## src/rtl/cordic_seq_ctrl.sv

```systemverilog
// Sequencer for the CORDIC sine core: streams the ROM coefficient LUT into the core, pulses its reset, then forwards nsamples amplitudes.
// Latency: first LUT write 2 cycles after start; sample out 1 cycle after cor_wen_out; done coincides with the last sample.
// No backpressure: samples follow cor_wen_out. Define CORDIC_SEQ_ABORT_EN to add an abort input that ends LOAD/FLUSH/RUN early.
module cordic_seq_ctrl #(
    parameter int IDX_W   = 6,
    parameter int DW      = 48,
    parameter int AMP_W   = 16,
    parameter int RST_CYC = 4,
    parameter int CNT_W   = 16
) (
    input  logic             clk,
    input  logic             reset,
    input  logic             start,
    input  logic [AMP_W-1:0] fcw_in,
    input  logic [AMP_W-1:0] offset_in,
    input  logic [CNT_W-1:0] nsamples,
    output logic [IDX_W-1:0] rom_addr,
    input  logic [DW-1:0]    rom_data,
    output logic             cor_reset,
    output logic             cor_cen,
    output logic             cor_wen,
    output logic [IDX_W-1:0] cor_index,
    output logic [DW-1:0]    cor_d,
    output logic [AMP_W-1:0] cor_fcw,
    output logic [AMP_W-1:0] cor_offset,
    input  logic             cor_wen_out,
    input  logic [AMP_W-1:0] cor_amp,
`ifdef CORDIC_SEQ_ABORT_EN
    input  logic             abort,
`endif
    output logic             smp_valid,
    output logic [AMP_W-1:0] smp_data,
    output logic             busy,
    output logic             done
);

    localparam int LUT_N = 2**IDX_W;
    localparam int LD_W  = IDX_W + 1;
    localparam int FL_W  = (RST_CYC > 1) ? $clog2(RST_CYC) : 1;
    localparam logic [LD_W-1:0] LD_ONE  = LD_W'(1);
    localparam logic [LD_W-1:0] LD_LAST = LD_W'(LUT_N);
    localparam logic [LD_W-1:0] LD_END  = LD_W'(LUT_N + 1);
    localparam logic [FL_W-1:0] FL_END  = FL_W'(RST_CYC - 1);

    typedef enum logic [2:0] {S_IDLE, S_LOAD, S_FLUSH, S_RUN, S_DONE} state_t;

    state_t           state, state_n;
    logic [LD_W-1:0]  ld_cnt, ld_cnt_n;
    logic [FL_W-1:0]  fl_cnt, fl_cnt_n;
    logic [CNT_W-1:0] smp_cnt, smp_cnt_n, smp_inc;
    logic [CNT_W-1:0] nsmp_q, nsmp_q_n;
    logic [AMP_W-1:0] fcw_q, fcw_q_n, off_q, off_q_n;
    logic [IDX_W-1:0] rom_addr_n, cor_index_n;
    logic [DW-1:0]    cor_d_n;
    logic [AMP_W-1:0] cor_fcw_n, cor_offset_n, smp_data_n;
    logic             cor_reset_n, cor_cen_n, cor_wen_n, smp_valid_n, busy_n, done_n;
    logic             abort_hit;

`ifdef CORDIC_SEQ_ABORT_EN
    assign abort_hit = abort;
`else
    assign abort_hit = 1'b0;
`endif

    assign smp_inc = smp_cnt + CNT_W'(1);

    always_comb begin
        state_n      = state;
        ld_cnt_n     = ld_cnt;
        fl_cnt_n     = fl_cnt;
        smp_cnt_n    = smp_cnt;
        nsmp_q_n     = nsmp_q;
        fcw_q_n      = fcw_q;
        off_q_n      = off_q;
        rom_addr_n   = rom_addr;
        cor_index_n  = cor_index;
        cor_d_n      = cor_d;
        cor_fcw_n    = cor_fcw;
        cor_offset_n = cor_offset;
        smp_data_n   = smp_data;
        cor_reset_n  = cor_reset;
        cor_cen_n    = cor_cen;
        cor_wen_n    = cor_wen;
        busy_n       = busy;
        smp_valid_n  = 1'b0;
        done_n       = 1'b0;

        case (state)
            S_IDLE: begin
                cor_cen_n = 1'b1;
                cor_wen_n = 1'b1;
                if (start) begin
                    state_n     = S_LOAD;
                    fcw_q_n     = fcw_in;
                    off_q_n     = offset_in;
                    nsmp_q_n    = nsamples;
                    ld_cnt_n    = '0;
                    fl_cnt_n    = '0;
                    smp_cnt_n   = '0;
                    rom_addr_n  = '0;
                    cor_reset_n = 1'b1;
                    cor_cen_n   = 1'b0;
                    busy_n      = 1'b1;
                end
            end
            S_LOAD: begin
                // ROM data lags the address by one cycle, so write k lands when ld_cnt == k+1
                ld_cnt_n = ld_cnt + LD_ONE;
                if (rom_addr != '1) rom_addr_n = rom_addr + IDX_W'(1);
                if (ld_cnt >= LD_ONE && ld_cnt <= LD_LAST) begin
                    cor_wen_n   = 1'b0;
                    cor_index_n = ld_cnt[IDX_W-1:0] - IDX_W'(1);
                    cor_d_n     = rom_data;
                end
                if (ld_cnt == LD_END) begin
                    cor_wen_n    = 1'b1;
                    cor_reset_n  = 1'b0;
                    cor_fcw_n    = fcw_q;
                    cor_offset_n = off_q;
                    fl_cnt_n     = '0;
                    state_n      = S_FLUSH;
                end
            end
            S_FLUSH: begin
                cor_wen_n = 1'b1;
                if (fl_cnt == FL_END) begin
                    cor_reset_n = 1'b1;
                    if (nsmp_q == '0) begin
                        state_n   = S_DONE;
                        done_n    = 1'b1;
                        busy_n    = 1'b0;
                        cor_cen_n = 1'b1;
                    end else begin
                        state_n = S_RUN;
                    end
                end else begin
                    fl_cnt_n = fl_cnt + FL_W'(1);
                end
            end
            S_RUN: begin
                if (cor_wen_out) begin
                    smp_valid_n = 1'b1;
                    smp_data_n  = cor_amp;
                    smp_cnt_n   = smp_inc;
                    if (smp_inc == nsmp_q) begin
                        state_n   = S_DONE;
                        done_n    = 1'b1;
                        busy_n    = 1'b0;
                        cor_cen_n = 1'b1;
                    end
                end
            end
            S_DONE: begin
                state_n = S_IDLE;
            end
            default: begin
                state_n = S_IDLE;
            end
        endcase

        // An abort drops the core into reset so a partial LUT is never trusted
        if (abort_hit && (state == S_LOAD || state == S_FLUSH || state == S_RUN)) begin
            state_n     = S_DONE;
            cor_wen_n   = 1'b1;
            cor_cen_n   = 1'b1;
            cor_reset_n = 1'b0;
            smp_valid_n = 1'b0;
            done_n      = 1'b1;
            busy_n      = 1'b0;
        end
    end

    always_ff @(posedge clk) begin
        if (!reset) begin
            state      <= S_IDLE;
            ld_cnt     <= '0;
            fl_cnt     <= '0;
            smp_cnt    <= '0;
            nsmp_q     <= '0;
            fcw_q      <= '0;
            off_q      <= '0;
            rom_addr   <= '0;
            cor_index  <= '0;
            cor_d      <= '0;
            cor_fcw    <= '0;
            cor_offset <= '0;
            smp_data   <= '0;
            cor_reset  <= 1'b0;
            cor_cen    <= 1'b1;
            cor_wen    <= 1'b1;
            smp_valid  <= 1'b0;
            busy       <= 1'b0;
            done       <= 1'b0;
        end else begin
            state      <= state_n;
            ld_cnt     <= ld_cnt_n;
            fl_cnt     <= fl_cnt_n;
            smp_cnt    <= smp_cnt_n;
            nsmp_q     <= nsmp_q_n;
            fcw_q      <= fcw_q_n;
            off_q      <= off_q_n;
            rom_addr   <= rom_addr_n;
            cor_index  <= cor_index_n;
            cor_d      <= cor_d_n;
            cor_fcw    <= cor_fcw_n;
            cor_offset <= cor_offset_n;
            smp_data   <= smp_data_n;
            cor_reset  <= cor_reset_n;
            cor_cen    <= cor_cen_n;
            cor_wen    <= cor_wen_n;
            smp_valid  <= smp_valid_n;
            busy       <= busy_n;
            done       <= done_n;
        end
    end

endmodule

```

## config.mk

```make
export PLATFORM = asap7
export DESIGN_NAME = cordic_seq_ctrl
export DESIGN_NICKNAME = d
export VERILOG_FILES = /design/src/rtl/cordic_seq_ctrl.sv
export SDC_FILE = /design/constraint.sdc
export NUM_CORES = 1
export LEC_CHECK = 0
export BUFFER_PORTS_ARGS = -buffer_cell BUFx2_ASAP7_75t_R
export CORE_MARGIN = 1
export CORE_UTILIZATION = 51
export CORNER = WC
export CTS_BUF_LIST = BUFx4_ASAP7_75t_R
export DETAILED_ROUTE_END_ITERATION = 8
export PLACE_DENSITY = 0.87
export RECOVER_POWER = 25
export SLEW_MARGIN = 40
export SYNTH_ARGS = -nofsm -noshare
export SYNTH_HDL_FRONTEND = slang
export SYNTH_SLANG_ARGS = --single-unit
```

## constraint.sdc

```tcl
# times in ps, capacitances in fF
create_clock -name clk -period 600 [get_ports clk]
set_clock_uncertainty 20 [all_clocks]
set_input_delay 0 -clock clk [delete_from_list [all_inputs] [get_ports clk]]
set_output_delay 0 -clock clk [all_outputs]
set_load 10 [all_outputs]
```

## asap7_excerpts/config.mk

```make
# Excerpt of asap7/config.mk
# The design's config.mk overrides what is set with ?=.
export DONT_USE_CELLS          = *x1p*_ASAP7* *xp*_ASAP7*
export DONT_USE_CELLS          += SDF* ICG*
export PLACE_DENSITY ?= 0.60
export MIN_ROUTING_LAYER       ?= M2
export MIN_CLK_ROUTING_LAYER   ?= M4
export MAX_ROUTING_LAYER       ?= M7
```

## asap7_excerpts/tech.lef

```lef
# Excerpt of asap7/lef/asap7_tech_1x_201209.lef
LAYER M1
  TYPE ROUTING ;
  DIRECTION VERTICAL ;
  PITCH 0.036 ;
  WIDTH 0.018 ;
END M1
LAYER M2
  TYPE ROUTING ;
  DIRECTION HORIZONTAL ;
  WIDTH 0.018 ;
  PITCH 0.045 0.036 ;
END M2
LAYER M3
  TYPE ROUTING ;
  DIRECTION VERTICAL ;
  PITCH 0.036 ;
  WIDTH 0.018 ;
END M3
LAYER M4
  TYPE ROUTING ;
  DIRECTION HORIZONTAL ;
  PITCH 0.048 ;
  WIDTH 0.024 ;
END M4
LAYER M5
  TYPE ROUTING ;
  DIRECTION VERTICAL ;
  PITCH 0.048 ;
  WIDTH 0.024 ;
END M5
LAYER M6
  TYPE ROUTING ;
  DIRECTION HORIZONTAL ;
  PITCH 0.064 ;
  WIDTH 0.032 ;
END M6
LAYER M7
  TYPE ROUTING ;
  DIRECTION VERTICAL ;
  PITCH 0.064 ;
  WIDTH 0.032 ;
  TYPE ROUTING ;
  DIRECTION VERTICAL ;
END M7
# Excerpt of asap7/lef/asap7sc7p5t_28_R_1x_220121a.lef
SITE asap7sc7p5t
  CLASS CORE ;
  SIZE 0.054 BY 0.270 ;
END asap7sc7p5t
```

## asap7_excerpts/setRC.tcl

```tcl
# Excerpt of asap7/setRC.tcl
# kohm/um and fF/um, for estimates until the routed wires are extracted.
set_layer_rc -layer M2 -resistance 4.62311E-02 -capacitance 1.84542E-01
set_layer_rc -layer M3 -resistance 3.63251E-02 -capacitance 1.53955E-01
set_layer_rc -layer M4 -resistance 2.03083E-02 -capacitance 1.89434E-01
set_layer_rc -layer M5 -resistance 1.93005E-02 -capacitance 1.71593E-01
set_layer_rc -layer M6 -resistance 1.18619E-02 -capacitance 1.76146E-01
set_layer_rc -layer M7 -resistance 1.25311E-02 -capacitance 1.47030E-01
set_wire_rc -signal -resistance 3.23151E-02 -capacitance 1.73323E-01
set_wire_rc -clock -resistance 5.13971E-02 -capacitance 1.44549E-01
```

## asap7_excerpts/cells.lib

```liberty
/* An excerpt, not the whole library; the values are those that the flow read. It holds, for a
   selection of cell families, the type with the most instances after synthesis of run 1. It also
   covers part of the worst setup path after layout of run 1. Delay tables are given for some arcs
   of that path, cut to the rows and columns near its slews and loads. Where several tables fit an
   arc's edges, the slowest sets its delay; tables that set no delay on this path are left out. The
   other tables are samples, cut to their first index points. All files have the units and
   conditions of the first. Everything else is left out. */
/* asap7/lib/NLDM/asap7sc7p5t_AO_RVT_SS_nldm_211120.lib.gz */
library (asap7sc7p5t_AO_RVT_SS_nldm_211120) {
  delay_model : table_lookup;
  capacitive_load_unit (1,ff);
  leakage_power_unit : "1pW";
  time_unit : "1ps";
  voltage_unit : "1V";
  nom_temperature : 100;
  nom_voltage : 0.63;
  operating_conditions (PVT_0P63V_100C) {
    process : 1;
    temperature : 100;
    voltage : 0.63;
  }
  lu_table_template (delay_template_7x7_x1) {
    variable_1 : input_net_transition;
    variable_2 : total_output_net_capacitance;
  }
  cell (AO221x2_ASAP7_75t_R) {
    area : 0.16038;
    pin (Y) {
      direction : output;
      function : "(A1 * A2) + (B1 * B2) + (C)";
      max_capacitance : 92.16;
      timing () {
        related_pin : "B2";
        timing_sense : positive_unate;
        timing_type : combinational;
        when : "(A1 * !A2 * B1 * !C)";
        cell_rise (delay_template_7x7_x1) {
          index_1 ("20, 40");
          index_2 ("1.44, 2.88, 5.76");
          values ( \
            "44.2009, 50.8409, 61.8912", \
            "49.2554, 55.8865, 66.9199" \
          );
        }
      }
    }
    pin (A1) {
      direction : input;
      capacitance : 0.436488;
      rise_capacitance : 0.432313;
      fall_capacitance : 0.436488;
    }
    pin (A2) {
      direction : input;
      capacitance : 0.404571;
      rise_capacitance : 0.403879;
      fall_capacitance : 0.404571;
    }
    pin (B1) {
      direction : input;
      capacitance : 0.483565;
      rise_capacitance : 0.483267;
      fall_capacitance : 0.483565;
    }
    pin (B2) {
      direction : input;
      capacitance : 0.450588;
      rise_capacitance : 0.450588;
      fall_capacitance : 0.446798;
    }
    pin (C) {
      direction : input;
      capacitance : 0.447812;
      rise_capacitance : 0.443898;
      fall_capacitance : 0.447812;
    }
  }
}
/* asap7/lib/NLDM/asap7sc7p5t_INVBUF_RVT_SS_nldm_220122.lib.gz */
library (asap7sc7p5t_INVBUF_RVT_SS_nldm_211120) {
  lu_table_template (delay_template_7x7_x1) {
    variable_1 : input_net_transition;
    variable_2 : total_output_net_capacitance;
  }
  cell (BUFx2_ASAP7_75t_R) {
    area : 0.0729;
    leakage_power () {
      value : 1885.9;
    }
    pin (Y) {
      direction : output;
      function : "A";
      max_capacitance : 92.16;
      timing () {
        related_pin : "A";
        timing_sense : positive_unate;
        timing_type : combinational;
        cell_fall (delay_template_7x7_x1) {
          index_1 ("20, 40, 80, 160");
          index_2 ("1.44, 2.88");
          values ( \
            "32.9584, 37.607", \
            "39.9892, 44.6455", \
            "51.0861, 56.051", \
            "65.5947, 71.0918" \
          );
        }
      }
    }
    pin (A) {
      direction : input;
      capacitance : 0.5065;
      rise_capacitance : 0.5065;
      fall_capacitance : 0.506375;
    }
  }
}
/* asap7/lib/NLDM/asap7sc7p5t_OA_RVT_SS_nldm_211120.lib.gz */
library (asap7sc7p5t_OA_RVT_SS_nldm_211120) {
  power_lut_template (power_template_7x7_x1) {
    variable_1 : input_transition_time;
    variable_2 : total_output_net_capacitance;
  }
  cell (OA211x2_ASAP7_75t_R) {
    area : 0.11664;
    leakage_power () {
      value : 2244.72;
    }
    pin (Y) {
      direction : output;
      function : "(A1 * B * C) + (A2 * B * C)";
      max_capacitance : 92.16;
      internal_power () {
        related_pin : "C";
        when : "(!A1 * A2 * B)";
        rise_power (power_template_7x7_x1) {
          index_1 ("5, 10");
          index_2 ("1.44, 2.88, 5.76");
          values ( \
            "0.144204, 0.147983, 0.153356", \
            "0.143526, 0.147316, 0.152739" \
          );
        }
      }
    }
    pin (A1) {
      direction : input;
      capacitance : 0.452518;
      rise_capacitance : 0.450054;
      fall_capacitance : 0.452518;
    }
    pin (A2) {
      direction : input;
      capacitance : 0.481403;
      rise_capacitance : 0.481403;
      fall_capacitance : 0.480953;
    }
    pin (B) {
      direction : input;
      capacitance : 0.364942;
      rise_capacitance : 0.364942;
      fall_capacitance : 0.359935;
    }
    pin (C) {
      direction : input;
      capacitance : 0.375156;
      rise_capacitance : 0.375156;
      fall_capacitance : 0.368269;
    }
  }
}
/* asap7/lib/NLDM/asap7sc7p5t_SEQ_RVT_SS_nldm_220123.lib */
library (asap7sc7p5t_SEQ_RVT_SS_nldm_220123) {
  lu_table_template (delay_template_7x7) {
    variable_1 : input_net_transition;
    variable_2 : total_output_net_capacitance;
  }
  power_lut_template (passive_power_template_7x1) {
    variable_1 : input_transition_time;
  }
  cell (DFFHQNx1_ASAP7_75t_R) {
    area : 0.2916;
    leakage_power () {
      value : 3148.24;
    }
    pin (QN) {
      direction : output;
      function : "IQN";
      max_capacitance : 46.08;
      timing () {
        related_pin : "CLK";
        timing_sense : non_unate;
        timing_type : rising_edge;
        cell_fall (delay_template_7x7) {
          index_1 ("40, 80");
          index_2 ("0.72, 1.44, 2.88");
          values ( \
            "81.2066, 89.5065, 102.591", \
            "91.8459, 100.137, 113.216" \
          );
        }
      }
    }
    pin (CLK) {
      direction : input;
      capacitance : 0.446638;
      rise_capacitance : 0.446567;
      fall_capacitance : 0.446638;
      internal_power () {
        when : "(!D * !QN)";
        fall_power (passive_power_template_7x1) {
          index_1 ("5, 10, 20");
          values ( \
            "0.451302, 0.449199, 0.445102" \
          );
        }
      }
    }
    pin (D) {
      direction : input;
      capacitance : 0.524726;
      rise_capacitance : 0.524726;
      fall_capacitance : 0.518657;
    }
    ff (IQN,IQNN) {
      clocked_on : "CLK";
      next_state : "!D";
    }
  }
}
/* asap7/lib/NLDM/asap7sc7p5t_SIMPLE_RVT_SS_nldm_211120.lib.gz */
library (asap7sc7p5t_SIMPLE_RVT_SS_nldm_211120) {
  lu_table_template (delay_template_7x7_x1) {
    variable_1 : input_net_transition;
    variable_2 : total_output_net_capacitance;
  }
  cell (OR4x1_ASAP7_75t_R) {
    area : 0.10206;
    pin (Y) {
      direction : output;
      function : "(A) + (B) + (C) + (D)";
      max_capacitance : 46.08;
      timing () {
        related_pin : "C";
        timing_sense : positive_unate;
        timing_type : combinational;
        cell_fall (delay_template_7x7_x1) {
          index_1 ("5, 10, 20, 40");
          index_2 ("0.72, 1.44");
          values ( \
            "55.8305, 62.1563", \
            "56.8317, 63.1459", \
            "58.7006, 65.0076", \
            "62.1578, 68.4598" \
          );
        }
      }
    }
    pin (A) {
      direction : input;
      capacitance : 0.553988;
      rise_capacitance : 0.553988;
      fall_capacitance : 0.55117;
    }
    pin (B) {
      direction : input;
      capacitance : 0.50988;
      rise_capacitance : 0.503481;
      fall_capacitance : 0.50988;
    }
    pin (C) {
      direction : input;
      capacitance : 0.505853;
      rise_capacitance : 0.497947;
      fall_capacitance : 0.505853;
    }
    pin (D) {
      direction : input;
      capacitance : 0.524946;
      rise_capacitance : 0.515291;
      fall_capacitance : 0.524946;
    }
  }
  cell (XNOR2x2_ASAP7_75t_R) {
    area : 0.16038;
    pin (Y) {
      direction : output;
      function : "(A * B) + (!A * !B)";
      max_capacitance : 92.16;
      timing () {
        related_pin : "B";
        timing_sense : positive_unate;
        timing_type : combinational;
        when : "A";
        cell_fall (delay_template_7x7_x1) {
          index_1 ("20, 40, 80");
          index_2 ("1.44, 2.88");
          values ( \
            "43.4133, 48.9818", \
            "48.033, 53.5825", \
            "56.0522, 61.7582" \
          );
        }
      }
    }
    pin (A) {
      direction : input;
      capacitance : 0.902191;
      rise_capacitance : 0.901377;
      fall_capacitance : 0.902191;
    }
    pin (B) {
      direction : input;
      capacitance : 0.858791;
      rise_capacitance : 0.858791;
      fall_capacitance : 0.773648;
    }
  }
}
```

# After elaboration in Yosys (flattened, before gate mapping)
# Cells that the tools add are included.
# W data, S select, Z words.
[word_totals]
ff_bits = 190
input_bits = 116
output_inout_bits = 114
word_cells = 108
[classes]
n_addsub = 5
n_lt_le_gt_ge = 2
n_eq_ne = 16
mux = 43
n_reduce_logical = 23
[op_table]
columns = ["op", "n"]
rows = [
  ["$mux W16", 2],
  ["$pmux W16 S2", 1],
  ["$mux W1", 19],
  ["$mux W3", 6],
  ["$add A16 B1 Y16 const B", 1],
  ["$eq A16 B16 Y1", 1],
  ["$logic_not A16 Y1", 1],
  ["$ne A2 B2 Y1 const B", 8],
  ["$pmux W7 S2", 1],
  ["$reduce_and A2 Y1", 7],
  ["$mux W6", 2],
  ["$pmux W3 S4", 1],
  ["$pmux W6 S2", 1],
  ["$reduce_and A5 Y1", 2],
  ["$pmux W1 S3", 3],
  ["$reduce_and A4 Y1", 2],
  ["$add A7 B1 Y7 const B", 1],
  ["$eq A7 B7 Y1 const B", 1],
  ["$ge A7 B1 Y1 const B", 1],
  ["$le A7 B7 Y1 const B", 1],
  ["$mux W7", 1],
  ["$add A6 B1 Y6 const B", 1],
  ["$eq A3 B2 Y1 const B", 2],
  ["$mux W2", 3],
  ["other kinds (15)", 20],
]

# Logic depth before layout (Yosys ltp)
# Gate-level depths: netlist of run 1.
[depth]
word_depth = 5
mapped_depth = 10
mapped_depth_nobuf = 7

# Least setup slack after synthesis of run 1
# OpenSTA, ideal clock, no wires.
[synth_timing]
path_type = "reg2reg"
from = "register smp_cnt[1]"
to = "register cor_cen"
setup_ps = 30.0
arrival_time_ps = 563.4
required_time_ps = 550.0
setup_slack_ps = -13.4
path_stages_with_launch = 9
n_path_buf = 1
synth_period_minus_slack_ps = 613.4
cell_sequence = "DFFHQNx1 -> OR5x1 -> BUFx6f -> OR4x2 -> OA21x2 -> OR4x1 -> OR5x1 -> NAND2x1 -> AO221x2"
[synth_between]
elab_chain_len = 4
[synth_rtl]
columns = ["element", "line", "text"]
rows = [
  ["from (decl)", "50", "logic [CNT_W-1:0] smp_cnt, smp_cnt_n, smp_inc;"],
  ["from (signal assigned)", "198", "smp_cnt <= smp_cnt_n;"],
  ["$add A16 B1 Y16", "65", "assign smp_inc = smp_cnt + CNT_W'(1);"],
  ["$eq A16 B16 Y1", "145", "if (smp_inc == nsmp_q) begin"],
  ["$ne A2 B2 Y1 (no source line)", "-", ""],
  ["$reduce_and A5 Y1 (no source line)", "-", ""],
  ["to (signal assigned)", "209", "cor_cen <= cor_cen_n;"],
  ["to (decl)", "20", "output logic cor_cen,"],
]
# No other way between the ends.
# A chain may end at the register's enable or synchronous reset.

# Worst setup path after layout of run 1
[layout_timing]
from = "register smp_cnt[2]"
to = "register cor_cen"
# Same word-level chain as after synthesis.

# Use of the excerpt's cells after synthesis of run 1
[synth_cells_by_type]
columns = ["cell", "n", "total_area_um2"]
rows = [
  ["BUFx2", 214, 15.601],
  ["DFFHQNx1", 190, 55.404],
  ["OA211x2", 154, 17.963],
  ["XNOR2x2", 20, 3.208],
  ["OR4x1", 16, 1.633],
  ["AO221x2", 1, 0.160],
  ["types not in the excerpt (22)", 493, 39.701],
  ["total", 1088, 133.669],
]

# Cell delays on the worst setup path of the routed design of run 1
# Extracted parasitics: loads include the wires, and delays are computed at the effective capacitance, not at the whole load.
[layout_path_start]
path_type = "reg2reg"
launch_clock_arrival_ps = 115.6
[layout_path_arcs]
columns = ["cell", "pins", "edges", "input_wire_delay_ps", "input_transition_ps", "output_load_fF", "cell_delay_ps", "out_arrival_ps"]
rows = [
  ["DFFHQNx1", "CLK -> QN", "rise -> fall", 0.0, 49.9, 1.81, 95.4, 210.9],
  ["BUFx2", "A -> Y", "fall -> fall", 0.2, 44.6, 0.87, 39.4, 250.5],
  ["OR5x1", "C -> Y", "fall -> fall", 0.1, 12.8, 4.53, 97.2, 347.8],
  ["OR3x1", "C -> Y", "fall -> fall", 0.4, 68.2, 1.94, 62.8, 411.1],
  ["XNOR2x2", "B -> Y", "fall -> fall", 0.3, 32.8, 1.56, 46.8, 458.2],
  ["OR4x1", "C -> Y", "fall -> fall", 0.2, 19.4, 0.62, 57.7, 516.1],
  ["OR5x1", "D -> Y", "fall -> fall", 0.0, 20.8, 1.62, 81.2, 597.4],
  ["NAND2x1", "A -> Y", "fall -> rise", 0.1, 36.2, 1.63, 32.3, 629.8],
  ["AO221x2", "B2 -> Y", "rise -> rise", 0.1, 37.3, 0.60, 44.7, 674.6],
]
[layout_capture]
arrival_time_ps = 674.6
required_time_ps = 680.7
setup_slack_ps = 6.1

==> results.cfg, run 1 <==
[setup_path]
path_buf_inv = 1
cp_common_cell = OR5x1
rrSetupSlack_ps = 6
crit_required_ps = 681
crit_fanout = 5
start_kind = flop
cpLargestDelayFamily = simple AND/OR/NAND/NOR gates
crit_chain = BUFx2, OR5x1, OR3x1, XNOR2x2, OR4x1, OR5x1, NAND2x1, AO221x2
endpoint_kind = flop
r2r_cells = 8
worstReg2RegEnd = cor_cen
worstSetupStartpoint = smp_cnt[2]
slowest_stage = OR5x1
max_stage_delay_ps = 97
critPathArrivalTime_ps = 675
reg2reg_from = smp_cnt[2]
critPathKind = flop to flop

[routing]
postRouteWirelength_um = 3620
drt_first_pass_iters = 4
vias = 11542
antenna_left = 0
viasPerCell = 6.58
routedWlPerCell_um = 2.06
drt_iter0_markers = 277
route.detailed.drc = 0

[clocking]
cts_buffer_depth = 2
cts_sinks = 190
root_buffer = BUFx4
clk_latency_ps = 116
clk_pin_slew_worst_paths_ps = 51
numCtsBuffers = 17
cts_tree = done
h-tree-depth = 4

[yosys]
synth-adder-area-share_pct = 0
async_flop_share_pct = 0
syn-num-nets = 1204
yosysTopAreaCell = DFFHQNx1
synth_compound_area_share_pct = 18.2
yosys.area.top_type_share_pct = 41.4
synth_comb_area_leader = simple AND/OR/NAND/NOR gates
synthFlopType = DFFHQNx1
ys_seq_area_share_pct = 41.4
avgSynthCellArea_um2 = 0.123
yosysWarnings = 1
synth_common_cells = BUFx2 (214), DFFHQNx1 (190), OA211x2 (154), NAND2x1 (152), INVx1 (143)
synth-simple-area-share_pct = 19.6
synthXorXnorAreaFrac_pct = 4.20
syn_area_um2 = 134
synthTopCellsByArea = DFFHQNx1 (41%), OA211x2 (13%), BUFx2 (12%)
synth_seq_cells = 190
yosysMostFrequentCell = BUFx2
synthCells = 1088
synth_cell_types = 28

[power]
leakagePower_nw = 2530
switchingPower_uw = 372
switching_share_pct = 37.0
p_int_uw = 631
p_seq_share_pct = 41.2
power.total_mw = 1.01
clockPowerShare_pct = 16.8
p_comb_share_pct = 42.0
power_density_mw_per_mm2 = 5570
peakVddDrop_mv = 2.96

[placed_design]
port_buffers = 229
gp_congestion = 0.578
hpwl_um = 1840
placed_area_um2 = 141

[sta]
final.min_clock_period_ps = 594
rsz0062_at_grt = false
slew_violations = 0
timing.final.crit_share_pct = 99.0
maxSlewHeadroom_pct = 46.9
tightest_slew_ps = 170
hold_viol = 0
fmax_mhz = 1680
setup_viol_count_final = 0
fin_setup_tns_ps = 0

[hold_path]
hold_end = cor_d[41]
hp-class = input pin to flop
hold_depth = 6
hp-start = rom_data[41]

[floorplanning]
die-area_um2 = 331
core_area_um2 = 257
die_w_um = 18.2
start_util_pct = 52.0
io_pins = 230
num_rows = 59
die_h_um = 18.2

[global_route]
m3_usage_pct = 22.8
grtUsagem2_pct = 22.7
grt_use_m4_pct = 3.49
busiest_layer = M3
grt_pass1_vias = 9986
overflow = 0
grt_pass1_wl_um = 4600
grt_usage_pct = 10.6
grt_max_degree = 142

[cells_and_area]
fin_nets = 1740
utilization_pct = 70.2
drive_gt1_share_pct = 62.4
synthToLayoutAreaGrowth_pct = 35.1
diodes = 0
fillers = 1038
finalInstanceArea_um2 = 181

[run]
drv_cap = 0

[run_status]
outcome = complete, no violations
[layout by cell type, fill, tap and decap left out, types with 4 or more instances in the layout]
cell | Yosys | layout
AND3x1 | 18 | 18
BUFx4 | 0 | 18
OR3x1 | 22 | 22
INVx1 | 143 | 142
INVx2 | 0 | 4
BUFx6f | 2 | 6
OA211x2 | 154 | 154
BUFx3 | 0 | 5
AO21x1 | 15 | 15
NOR2x1 | 17 | 17
DFFHQNx1 | 190 | 190
AOI21x1 | 12 | 12
CKINVDCx5p33 | 0 | 4
XNOR2x2 | 20 | 20
AND2x2 | 17 | 17
OR4x1 | 16 | 16
XOR2x2 | 15 | 15
BUFx2 | 214 | 716
AND4x1 | 11 | 11
NAND2x1 | 152 | 152
OR5x1 | 5 | 5
OA21x2 | 19 | 19
OAI21x1 | 6 | 6
OR2x2 | 28 | 28
[tightest hold or removal path, cell delays in order]
cell and delay [ps]:
BUFx2 19, BUFx2 23, BUFx2 23, BUFx2 22, OA211x2 34, BUFx2 24
[power by group through the flow]
stage	Sequential, mW	Clock (mW)	Combinational (mW)
after floorplan	0.421	0	0.328
after global placement	0.426	0	0.340
after detailed placement	0.426	0	0.343
after CTS	0.413	0.170	0.385
after global routing	0.417	0.178	0.437
final	0.415	0.169	0.423
[repair_timing]
item,in CTS,in global routing
resized for setup,1,2
setup buffers,0,5
hold buffers,261,196
pin swaps,0,4
endpoints found under the hold margin,145,145
gates cloned,0,1
endpoints found under the setup margin,1,1
[final cells by class]
type                    instances  area (um^2)  area share (%)
multi-input cells             540         56.2            31.1
well taps                     118         3.44            1.91
clock buffers                  17         1.74           0.961
flip-flops and latches        190         55.4            30.7
repair buffers                732         54.5            30.2
inverters                     143         6.27            3.47
clock inverters                15         2.95            1.63
[sequential cells by signal (all words and copies together) (netlist names), 2 cells and up]
signal      count
ld_cnt          7
smp_cnt        16
state           3
fcw_q          16
cor_d          48
cor_offset     16
rom_addr        6
cor_index       6
cor_fcw        16
smp_data       16
fl_cnt          2
nsmp_q         16
off_q          16
[stage by stage]
step | instances | hold slack, ps | setup WS, ps
finish | 1755 | 8.96 | 6.06
floorplan | 1088 | 22.1 | -9.52
detailed placement | 1258 | 36.1 | -1.93
CTS | 1551 | -95.5 | 3.46
global placement | 1258 | 35.8 | 3.37
global route | 1755 | 0.223 | 0.765
[layer usage]
metal  routed length (um)  vias up
M4                    396      178
M3                   1940      860
M5                    148        4
M2                   1130     6010
M6                      0        0
M7                      0        -
M1                      -     4490
[kinds of logic (layout without fill, tap and decap cells)]
logic type,Yosys count,count (layout)
XOR/XNOR,35,35
buffers and inverters,359,907
flip-flops,190,190
AO/OA/AOI/OAI,213,213
AND/OR/NAND/NOR,291,292
[how the worst max path moves through the flow]
stage	endpoint	cells after the start	slack, ps
after floorplan	cor_cen	8	-10
after global placement	cor_cen	7	3
after detailed placement	cor_cen	7	-2
after CTS	cor_cen	7	3
after global routing	cor_cen	7	0.8
final	cor_cen	8	6
Note: power is estimated with default switching activity, not from simulation.
==> run 2: changes to the inputs <==
--- a/config.mk
+++ b/config.mk
@@ -5,13 +5,15 @@
 export SDC_FILE = /design/constraint.sdc
 export NUM_CORES = 1
 export LEC_CHECK = 0
+export ABC_AREA = 1
 export BUFFER_PORTS_ARGS = -buffer_cell BUFx2_ASAP7_75t_R
 export CORE_MARGIN = 1
 export CORE_UTILIZATION = 51
 export CORNER = WC
 export CTS_BUF_LIST = BUFx4_ASAP7_75t_R
 export DETAILED_ROUTE_END_ITERATION = 8
-export PLACE_DENSITY = 0.87
+export GPL_TIMING_DRIVEN = 0
+export PLACE_DENSITY = 0.88
 export RECOVER_POWER = 25
 export SLEW_MARGIN = 40
 export SYNTH_ARGS = -nofsm -noshare
==> run 2 against run 1 <==
Compared with the run above: combinational power grew 8.0%; worst setup slack gained 4.2 ps; power grew 2.3%; design area grew 8.1%; fmax grew 0.71%; via count grew 10%; non-clock buffer count grew 164; final cell count grew 13%; synthesized cell count shrank 4.5%; area after synthesis shrank 3.7%; critical path depth grew 1; sequential share of layout area shrank 2.3 points; critical path type unchanged; largest cell class is now non-clock buffers.
==> results.cfg, run 2 <==
[yosys]
yosysWarnings = 1
synth_common_cells = OA21x2 (227), INVx1 (208), DFFHQNx1 (190), BUFx2 (96), NAND2x1 (72)
synthTopCellsByArea = DFFHQNx1 (43%), OA21x2 (18%), INVx1 (7.1%)
synth_cell_types = 32
avgSynthCellArea_um2 = 0.124
syn_area_um2 = 129
yosysTopAreaCell = DFFHQNx1
yosysMostFrequentCell = OA21x2
async_flop_share_pct = 0
syn-num-nets = 1155
synthCells = 1039
yosys.area.top_type_share_pct = 43.0
ys_seq_area_share_pct = 43.0
synth_seq_cells = 190
synthFlopType = DFFHQNx1

[clocking]
h-tree-depth = 4
cts_tree = done
cts_buffer_depth = 2
root_buffer = BUFx4
clk_pin_slew_worst_paths_ps = 50
cts_sinks = 190
numCtsBuffers = 17
clk_latency_ps = 119

[sta]
maxSlewHeadroom_pct = 63.4
setup_viol_count_final = 0
tightest_slew_ps = 117
timing.final.crit_share_pct = 98.3
final.min_clock_period_ps = 590
fmax_mhz = 1700
hold_viol = 0
slew_violations = 0
setup_slack_ps = 10.3

[cells_and_area]
finalInstanceArea_um2 = 195
fillers = 923
register_area_um2 = 55.4
largest_register = cor_d
final_common_cell = BUFx2
largest_reg_flops = 48
final-instance-count-excl-fill = 1986
final_cell_mix = BUFx2 (894), OA21x2 (227), INVx1 (207)
synthToLayoutAreaGrowth_pct = 51.5
fin_nets = 1973
drive_gt1_share_pct = 67.8
multiInputGateArea_um2 = 57.2
diodes = 0

[routing]
drt_first_pass_iters = 4
postRouteWirelength_um = 4050
wl_m4_um = 450
routedWlPerCell_um = 2.04
viasPerCell = 6.41
vias = 12725
route.detailed.drc = 0
route.m3.wl_um = 2140
antenna_left = 0
wl_m2_um = 1270
drt_iter0_markers = 284

[floorplanning]
io_pins = 230
start_util_pct = 52.0
die_w_um = 17.9
die_h_um = 17.9
die-area_um2 = 320
core_area_um2 = 248
num_rows = 58

[placed_design]
gp_congestion = 0.549
dpl.cell_count = 1383
port_buffers = 228
hpwl_um = 2050
pre_cts_slack_ps = -0.132
placed_area_um2 = 149

[global_route]
grt_usage_pct = 11.7
grt_pass1_vias = 10552
grt_pass1_wl_um = 4940
overflow = 0
grt_max_degree = 20

[hold_path]
hp-class = input pin to flop

[run_status]
outcome = complete, no violations

[setup_path]
critPathArrivalTime_ps = 666
start_kind = flop
crit_fanout = 10
critPathKind = flop to flop
endpoint_kind = flop
crit_required_ps = 676

[power]
peakVddDrop_mv = 2.98
power_density_mw_per_mm2 = 5280
leakagePower_nw = 2780

[run]
drv_cap = 0
[run 2: cell types whose count changed after synthesis, moves of 19 or more]
| cell | previous run | this run |
|---|---|---|
| INVx1 | 143 | 208 |
| OR3x1 | 22 | 3 |
| OA211x2 | 154 | 44 |
| NAND2x1 | 152 | 72 |
| BUFx2 | 214 | 96 |
| OR2x2 | 28 | 0 |
| NOR2x1 | 17 | 38 |
| OA21x2 | 19 | 227 |
[run 2: report_power, final]
group,switching (mW),internal [mW]
clock network,0.121,0.0562
registers,0.0213,0.375
logic,0.249,0.205
[run 2: worst paths after layout]
path | start | endpoint | slack [ps] | depth (start not counted)
max | ld_cnt[4] | cor_fcw[1] | 10 | 9
min | reset | cor_cen | 6 | 6
max reg2reg | ld_cnt[4] | cor_fcw[1] | 10 | 9
min reg2reg | fl_cnt[1] | fl_cnt[1] | 67 | 1
[run 2: layer usage]
metal / GRT usage, % / vias to the layer above / share of wire (%)
M4: 3.15 / 189 / 11
M1: - / 4889 / -
M6: 0 / 0 / 0
M3: 24.7 / 964 / 53
M5: 2.93 / 0 / 4.7
M2: 25.8 / 6683 / 31
M7: 0 / - / 0
[run 2: layout make-up]
type	instances	share of cell area (%)
clock buffers	17	0.889
inverters	209	4.71
plain buffers	97	3.67
repair buffers	799	29.8
multi-input cells	543	29.3
well taps	116	1.73
clock inverters	15	1.46
flip-flops and latches	190	28.4
[run 2: cells by family (layout without fill, tap and decap cells)]
group	Yosys count	after routing	share of synthesized area (%)
and+or+nand+nor	190	190	14.1
buffers and inverters	306	1137	12.7
xor gates and xnor gates	22	22	2.82
DFF	190	190	43.0
AOI/OAI and AO/OA	331	331	27.4
[run 2: what timing repair did]
action                                  CTS  global route
endpoints found under the hold margin   135           120
endpoints found under the setup margin   53            74
pin swaps                                 1             2
hold buffers                            285           275
setup buffers                             2             9
gates resized for setup                   1             3
[run 2: through the flow]
step,TNS [ps],total power [mW],util [%],hold slack [ps]
finish,0,1.03,78.8,5.79
global route,-34.5,1.05,78.8,1.02
CTS,0,0.984,70.3,-61.5
detailed placement,-0.132,0.782,60.0,21.6
global placement,0,0.777,60.0,20.0
floorplan,0,0.720,-,-16.1
[run 2: critical path, stage by stage, from the launching register on]
cell      delay, ps
DFFHQNx1         94
INVx1            37
OR3x1            52
OR5x1            85
OR3x1            56
BUFx2            56
BUFx2            69
NAND2x1          26
OA211x2          43
BUFx2            28
